### config.mk
export PLATFORM = asap7
export DESIGN_NAME = pipelined_add_sub
export DESIGN_NICKNAME = d
export VERILOG_FILES = /design/src/rtl/pipelined_add_sub.sv
export SDC_FILE = /design/constraint.sdc
export NUM_CORES = 1
export LEC_CHECK = 0
export BUFFER_PORTS_ARGS = -buffer_cell BUFx4_ASAP7_75t_R
export CAP_MARGIN = 10
export CORE_ASPECT_RATIO = 2
export CORE_MARGIN = 1.2
export CORE_UTILIZATION = 60
export CORNER = TC
export CTS_BUF_LIST = BUFx8_ASAP7_75t_R
export DETAILED_ROUTE_END_ITERATION = 16
export PLACE_DENSITY = 0.8
export SLEW_MARGIN = 5
export SYNTH_ARGS = -nofsm -noshare
export SYNTH_HDL_FRONTEND = slang
export SYNTH_SLANG_ARGS = --single-unit
### constraint.sdc
# times in ps, capacitances in fF
create_clock -name clk -period 480 [get_ports clk]
set_clock_uncertainty 15 [all_clocks]
set_input_delay 72 -clock clk [delete_from_list [all_inputs] [get_ports clk]]
set_output_delay 72 -clock clk [all_outputs]
set_load 2 [all_outputs]
### src/rtl/pipelined_add_sub.sv
// Pipelined adder/subtractor: the WIDTH-bit carry chain is cut into SEG-bit
// segments, one segment resolved per stage, with the carry registered between
// stages. The last stage's registers are the output registers.
//
// Handshake: an operand transfer happens on a rising edge where
// in_valid & in_ready; a result transfer happens where out_valid & out_ready.
// in_ready = advance = !out_valid | out_ready. When advance is 0 every
// register in the pipe (outputs included) holds its value.
module pipelined_add_sub #(
   parameter int WIDTH = 16,
   parameter int SEG   = 4
) (
   input  logic             clk,
   input  logic             reset,
   input  logic             in_valid,
   output logic             in_ready,
   input  logic [WIDTH-1:0] a,
   input  logic [WIDTH-1:0] b,
   input  logic             cin,
   input  logic             sub,
   output logic             out_valid,
   input  logic             out_ready,
   output logic [WIDTH-1:0] sum,
   output logic             cout,
   output logic             ovf,
   output logic             zero
);

   localparam int SEG_SAFE = (SEG > 0) ? SEG : 1;
   localparam int STAGES   = (WIDTH / SEG_SAFE > 0) ? (WIDTH / SEG_SAFE) : 1;

   // Refuse to build with a segment size that does not tile the operand.
   generate
      if ((SEG < 1) || (WIDTH < 1) || ((WIDTH % SEG_SAFE) != 0)) begin : g_bad_params
         $error("pipelined_add_sub: WIDTH must be a positive multiple of SEG (SEG >= 1)");
      end
   endgenerate

   // Per-stage registers: valid, operand A, B' (B or ~B), partial sum, carry.
   logic             vld_q [STAGES];
   logic             vld_d [STAGES];
   logic [WIDTH-1:0] a_q   [STAGES];
   logic [WIDTH-1:0] a_d   [STAGES];
   logic [WIDTH-1:0] bp_q  [STAGES];
   logic [WIDTH-1:0] bp_d  [STAGES];
   logic [WIDTH-1:0] s_q   [STAGES];
   logic [WIDTH-1:0] s_d   [STAGES];
   logic             c_q   [STAGES];
   logic             c_d   [STAGES];
   logic             ovf_q;
   logic             ovf_d;
   logic             zero_q;
   logic             zero_d;

   // Values presented to each stage (port side for stage 0, previous rank otherwise).
   logic             st_v  [STAGES];
   logic [WIDTH-1:0] st_a  [STAGES];
   logic [WIDTH-1:0] st_b  [STAGES];
   logic [WIDTH-1:0] st_s  [STAGES];
   logic             st_c  [STAGES];

   logic             advance;
   logic [SEG_SAFE:0]   seg_r;
   logic [WIDTH-1:0] s_nx;

   assign advance   = !vld_q[STAGES-1] | out_ready;
   assign in_ready  = advance;
   assign out_valid = vld_q[STAGES-1];
   assign sum       = s_q[STAGES-1];
   assign cout      = c_q[STAGES-1];
   assign ovf       = ovf_q;
   assign zero      = zero_q;

   // Route each stage's inputs: ports into stage 0, rank k-1 into stage k.
   always_comb begin
      st_v[0] = in_valid;
      st_a[0] = a;
      st_b[0] = sub ? ~b : b;
      st_s[0] = '0;
      st_c[0] = sub ? 1'b1 : cin;
      for (int k = 1; k < STAGES; k++) begin
         st_v[k] = vld_q[k-1];
         st_a[k] = a_q[k-1];
         st_b[k] = bp_q[k-1];
         st_s[k] = s_q[k-1];
         st_c[k] = c_q[k-1];
      end
   end

   // Resolve one segment per stage; the whole pipe moves only when advance=1.
   always_comb begin
      ovf_d  = ovf_q;
      zero_d = zero_q;
      seg_r  = '0;
      s_nx   = '0;
      for (int k = 0; k < STAGES; k++) begin
         vld_d[k] = vld_q[k];
         a_d[k]   = a_q[k];
         bp_d[k]  = bp_q[k];
         s_d[k]   = s_q[k];
         c_d[k]   = c_q[k];
      end
      if (advance) begin
         for (int k = 0; k < STAGES; k++) begin
            seg_r = {1'b0, st_a[k][k*SEG_SAFE +: SEG_SAFE]}
                  + {1'b0, st_b[k][k*SEG_SAFE +: SEG_SAFE]}
                  + {{SEG_SAFE{1'b0}}, st_c[k]};
            s_nx  = st_s[k];
            s_nx[k*SEG_SAFE +: SEG_SAFE] = seg_r[SEG_SAFE-1:0];
            vld_d[k] = st_v[k];
            // The output rank keeps its last result when a bubble arrives.
            if ((k < STAGES-1) || st_v[k]) begin
               a_d[k]  = st_a[k];
               bp_d[k] = st_b[k];
               s_d[k]  = s_nx;
               c_d[k]  = seg_r[SEG_SAFE];
            end
            if ((k == STAGES-1) && st_v[k]) begin
               ovf_d  = (st_a[k][WIDTH-1] == st_b[k][WIDTH-1]) &&
                        (s_nx[WIDTH-1] != st_a[k][WIDTH-1]);
               zero_d = (s_nx == '0);
            end
         end
      end
   end

   // Stage registers with synchronous reset that clears every in-flight op.
   always_ff @(posedge clk) begin
      if (reset) begin
         for (int k = 0; k < STAGES; k++) begin
            vld_q[k] <= 1'b0;
            a_q[k]   <= '0;
            bp_q[k]  <= '0;
            s_q[k]   <= '0;
            c_q[k]   <= 1'b0;
         end
         ovf_q  <= 1'b0;
         zero_q <= 1'b0;
      end else begin
         for (int k = 0; k < STAGES; k++) begin
            vld_q[k] <= vld_d[k];
            a_q[k]   <= a_d[k];
            bp_q[k]  <= bp_d[k];
            s_q[k]   <= s_d[k];
            c_q[k]   <= c_d[k];
         end
         ovf_q  <= ovf_d;
         zero_q <= zero_d;
      end
   end

endmodule
==> impl_results.md, run 1 <==
* Critical path launch point type: flop
* Die Height at 17.0 microns
* Max_cap viols at 0
* PD cells at 7180 nW/um^2
* Register Area at 28.6 sq um
* Cts repair resizes at 0
* Skew-Pair Late Insertion Delay at 54 ps
* CTS H-Tree Depth at 3
* Area leader, netlist: DFFHQNx1
* Top FF cell, synth: DFFHQNx1
* Worst EP arrival at 389 ps
* Final setup viols at 0
* Syn Inst Count at 456
* Crit path required time at 506 ps
* Root Buffer: BUFx8
* DRC errors left at 0
* Actual slew at the worst max-slew pin at 268 ps
* Core ar. at 104 sq um
* Top Ports at 59
* Crit. End Element: flop
* Status: finished, final reports clean
* Share of post-route cells with drive strength above 1 at 43.7%
* Largest cells by area after synthesis: DFFHQNx1 (45%), OA211x2 (16%), NAND2x1 (9.8%)
* CP delay by family, top: adder cells
* Setup_tns at 0 ps
* Final Hold Viols at 0
* Gr usage total at 7.05%
* Worst path cell trace: INVx1 -> FAx1 -> MAJx2 -> MAJx2 -> FAx1 -> OR4x1 -> OR5x1 -> NAND2x1
* Ys Warns at 1
* Max VDD drop at 2.39 mV
* Final wirelength at 892 microns
* Number of global-route vias before repair at 3553
* GRT overflow at 0
* CTS Buf Count at 9
* Die ar. at 164 sq um
* Setup repair bufs after CTS at 0
* Synthesized flop and latch total at 98
* Standard-cell rows at 53
* Layout fillers at 539
* Initial Util at 61.5%
* Worst hold path type: in2reg
* CTS Buffer Depth at 2
* Post-DP HPWL at 658 microns
* Setup slack after layout at 118 ps
* Fmax at 2.76 GHz
* GP Congestion at 0.530
* Top-count cell post-synth: DFFHQNx1
* Seq/Total Area, Yosys at 44.9%
* P&R area growth vs syn at 13.0%
* CP max stage cell: FAx1
* Leak pwr at 0.0641 uW
* Max-slew violation count at 0
* # clock sinks at 98
* Die width at 9.69 microns
* WS Path Type: reg2reg
* Commonest cells post-synth: DFFHQNx1 (98), OA211x2 (90), NAND2x1 (71)
* Syn nets at 506
* Routed WL per cell at 1.47 microns
* Vias per inst at 6.06
* Relative slew slack at 16.4%
* Final period utilization at 75.4%
* CTS tree: done
* Async set or reset register ratio after synthesis at 0%
* Worst slack at placement at 106 ps
* Maximum fanout along the worst path at 3
* Max incr delay on CP at 56 ps
* Post-Syn Area at 63.7 sq um
* Via count at 3664
* Final worst path period need at 362 ps
* Unique masters post-synth at 26
* Largest net degree at the start of global routing at 93
* Drt first pass iters at 4
* ANT nets after route at 0
* RSZ-0062 raised after global routing: false
* Buffers added on ports at 58
* Nets at 545
* Syn_area_per_cell at 0.140 sq um
* CTS Hold Buffers Added at 0
* Clock Pin Slew Worst Setup and Hold Paths at 17 ps
* Top cell type's share of synthesized area at 44.9%
* Detailed Route Iter0 Violations at 61
* Global-route wire length before repair at 1520 microns
* Area occupied by multi-input gates at 28.9 sq um
* Bufs and invs on worst path at 1
* Diode count at 0
## cell usage in the layout (no fill, tap or decap), types with 10 or more instances in the layout
cell type   n
DFFHQNx1   98
OA211x2    90
NAND2x1    71
INVx1      70
BUFx4      58
OR2x2      14
XNOR2x2    12
FAx1       12
XOR2x2     11
OR3x1      10
BUFx8      10
## per-layer routing
layer	routed length (microns)	share of wire (%)	up-vias	global-route usage [%]
M2	322	36	1928	14.6
M1	-	-	1541	-
M6	0	0	0	0
M5	30	3.4	0	2.35
M3	458	51	168	14.3
M7	0	0	-	0
M4	81	9.1	27	3.16
## kinds of logic after synthesis
group | synth area share [%]
AO/OA/AOI/OAI | 18.6
XOR/XNOR | 6.07
adder cells (fa/ha/maj) | 5.49
buffers and inverters | 9.84
flip-flops | 44.9
AND/OR/NAND/NOR | 15.2
## worst paths after layout
check	startpoint	slack [ps]	cells past startpoint	end
max reg2reg	a_q[0][44]	118	8	zero
min	reset	26	2	vld_q[3]
max	a_q[0][44]	118	8	zero
min reg2reg	zero	50	2	zero
## layout make-up
type                            count  area share, %
Timing Repair Buffer               62           8.79
Clock buffer                       10           2.43
Multi-Input combinational cell    254           40.1
Inverter                           70           4.31
Tap cell                          106           4.29
Sequential cell                    98           39.7
Clock inverter                      5          0.405
## report_power, final
part / total, uW / internal [uW] / switching, uW
sequential: 279 / 267 / 12.0
clock: 150 / 73.7 / 76.0
combinational: 88.3 / 52.8 / 35.4
total: 517 / 394 / 123
## flip-flops by register name, summed over array words and instances (netlist names)
signal	flops
a_q	24
vld_q	4
bp_q	24
ovf	1
c_q	4
zero	1
s_q	40
## stage by stage
step                      std cells  hold WS, ps  utilization (%)  total power [uW]  area [sq um]
after global routing            605         25.7             69.5               531          72.0
after CTS                       605         25.0             69.5               520          72.0
after global placement          590         49.1             67.6               374          70.0
after floorplan                 456         47.1                -               359          63.7
after detailed placement        590         49.5             67.6               376          70.0
final                           605         26.1             69.5               517          72.0
Power figures use the tool's default switching activity.
==> run 2, diff against run 1 <==
clock period = 335 ps   (was 480 ps; I/O delays follow)
==> impl_results.md, run 2 (synthesized netlist as in run 1, its figures left out) <==
* Nets at 557 (+2.2%)
* Setup slack after layout at -5.05 ps (-123 ps)
* Initial Util at 61.5% (unchanged)
* Placed inst area at 71.2 sq um (+1.7%)
* R2r setup slk at -5 ps (-123 ps)
* Final worst path period need at 340 ps (-22.0 ps)
* Top flop regs: s_q x40, a_q x24, bp_q x24
* Buffers added on ports at 58 (unchanged)
* ANT nets after route at 0 (unchanged)
* Violated checks: negative setup slack
* Post-layout power at 755 uW (+46%)
* M4 Routed Length at 80 microns (-1.2%)
* Commonest non-fill, non-tap cell in the layout: DFFHQNx1
* Critical path depth at 8 (unchanged)
* CTS Buffer Depth at 2 (unchanged)
* Psw at 179 uW (+45%)
* DRC errors left at 0 (unchanged)
* Number of global-route vias before repair at 3759 (+5.8%)
* Final Hold Viols at 0 (unchanged)
* Status: finished with violations
* Diode count at 0 (unchanged)
* Final hold slack at 6.67 ps (-19.4 ps)
* Max_cap viols at 0 (unchanged)
* PD cells at 10300 nW/um^2 (+43%)
* Core ar. at 104 sq um (unchanged)
* Worst Setup SP: c_q[2]
* CP delay by family, top: adder cells
* FF-to-FF path depth at 8 (unchanged)
* Core Util, Final at 70.9% (+1.4 points)
* GRT overflow at 0 (unchanged)
* Die Height at 17.0 microns (unchanged)
* CTS Hold Buffers Added at 0 (unchanged)
* Comb power frac at 17.2% (about the same)
* WS Path Type: reg2reg
* Worst EP arrival at 369 ps (-19 ps)
* CTS Buf Count at 9 (unchanged)
* Root Buffer: BUFx8
* Relative slew slack at 62.2% (+46 points)
* Critical path launch point type: flop
* Largest net degree at the start of global routing at 43 (-54%)
* Most frequent cells in the layout: DFFHQNx1 (98), OA211x2 (90), NAND2x1 (71)
* Bufs and invs on worst path at 1 (unchanged)
* M3 routed WL at 490 microns (+7.0%)
* Int Pwr at 575 uW (+46%)
* Crit path required time at 364 ps (-142 ps)
* Largest Register: s_q
* Global-route wire length before repair at 1590 microns (+4.2%)
* Detailed Route Iter0 Violations at 122 (+100%)
* Post-DP HPWL at 695 microns (+5.7%)
* Top Ports at 59 (unchanged)
* Drt first pass iters at 4 (unchanged)
* Actual slew at the worst max-slew pin at 121 ps (-147 ps)
* Sw Ratio at 23.7% (-0.13 points)
* RSZ-0062 raised after global routing: true
* Standard-cell rows at 53 (unchanged)
* Vias per inst at 6.13 (+1.2%)
* Sequential power share at 53.0% (-1.0 points)
* Crit. End Element: flop
* Max-slew violation count at 0 (unchanged)
* Hold path startpoint: reset
* CTS tree: done
* P&R area growth vs syn at 15.3%
* Final setup viols at 1 (+1)
* Gr usage total at 7.42% (+0.36 points)
* GP Congestion at 0.540 (+1.8%)
* Maximum fanout along the worst path at 2 (-1)
* # clock sinks at 98 (unchanged)
* Die width at 9.69 microns (unchanged)
* Number of flip-flops in the largest register at 40 (unchanged)
* Routed WL per cell at 1.51 microns (+2.4%)
* Die ar. at 164 sq um (unchanged)
* Worst R2R End: zero
* Final period utilization at 102% (+26 points)
* Critical Path End: zero
* Leak pwr at 0.0667 uW (+4.1%)
* Worst hold path type: in2reg
* Max VDD drop at 3.16 mV (+32%)
* Via count at 3786 (+3.3%)
* Max incr delay on CP at 59 ps (+3 ps)
* CTS H-Tree Depth at 3 (unchanged)
* Skew-Pair Late Insertion Delay at 54 ps (about the same)
* WL M2 at 323 microns (+0.31%)
* Final instance area at 73.5 sq um (+2.0%)
* Fmax at 2.94 GHz (+6.5%)
* Worst path cell trace: INVx2 -> FAx1 -> MAJx2 -> MAJx2 -> FAx1 -> OR4x1 -> OR5x1 -> NAND2x1
* CP max stage cell: DFFHQNx1
* Share of post-route cells with drive strength above 1 at 45.5% (+1.8 points)
* Final wirelength at 933 microns (+4.6%)
* Worst r2r src: c_q[2]
* Clock Pin Slew Worst Setup and Hold Paths at 18 ps (+2 ps)
* Clk pwr share at 29.8% (+0.8 points)
==> run 2: cell count changes in the layout (fill, tap and decap cells not counted) <==
cell    before  now
INVx4        1    0
INVx2        3    6
BUFx8       10   11
INVx1       70   68
BUFx6f       1    5
BUFx3        3   11
==> run 2: final cells by class <==
cell class,instances,area (sq um)
Clock inverter,5,0.262
Fill cell,507,30.1
Clock buffer,11,1.92
Tap cell,106,3.09
Multi-Input combinational cell,254,28.9
Sequential cell,98,28.6
Timing Repair Buffer,74,7.61
Inverter,70,3.13
==> run 2: what timing repair did <==
action	4_1_cts	5_1_grt
endpoints found under the setup margin	1	1
pin swaps	4	1
setup buffers	1	0
gates resized for setup	1	0
==> run 2: worst min path at each step <==
| stage | end | cells after the start |
|---|---|---|
| after CTS | vld_q[3] | 2 |
| after detailed placement | zero | 2 |
| after floorplan | zero | 2 |
| after global placement | zero | 2 |
| final | vld_q[3] | 2 |
| after global routing | vld_q[3] | 2 |
==> run 2: through the flow <==
stage	worst slack (ps)	setup TNS [ps]	instances
after floorplan	-9.69	-12.3	456
after global placement	-4.38	-4.38	601
after detailed placement	-15.7	-15.7	601
after CTS	-4.97	-4.97	618
after global routing	-15.7	-15.7	618
final	-5.05	-5.05	618
==> run 2: per-layer routing <==
metal	track usage, %	part of all wire, %
M7	0	0
M6	0	0
M5	3.10	4.2
M4	3.16	8.6
M3	15.8	53
M2	14.0	35
==> run 2: power groups by stage <==
stage / clock, uW / combinational [uW] / sequential (uW)
6_report: 225 / 130 / 400
5_1_grt: 237 / 136 / 401
4_1_cts: 227 / 130 / 401
3_5_place_dp: 0 / 129 / 412
3_3_place_gp: 0 / 128 / 412
2_1_floorplan: 0 / 106 / 410
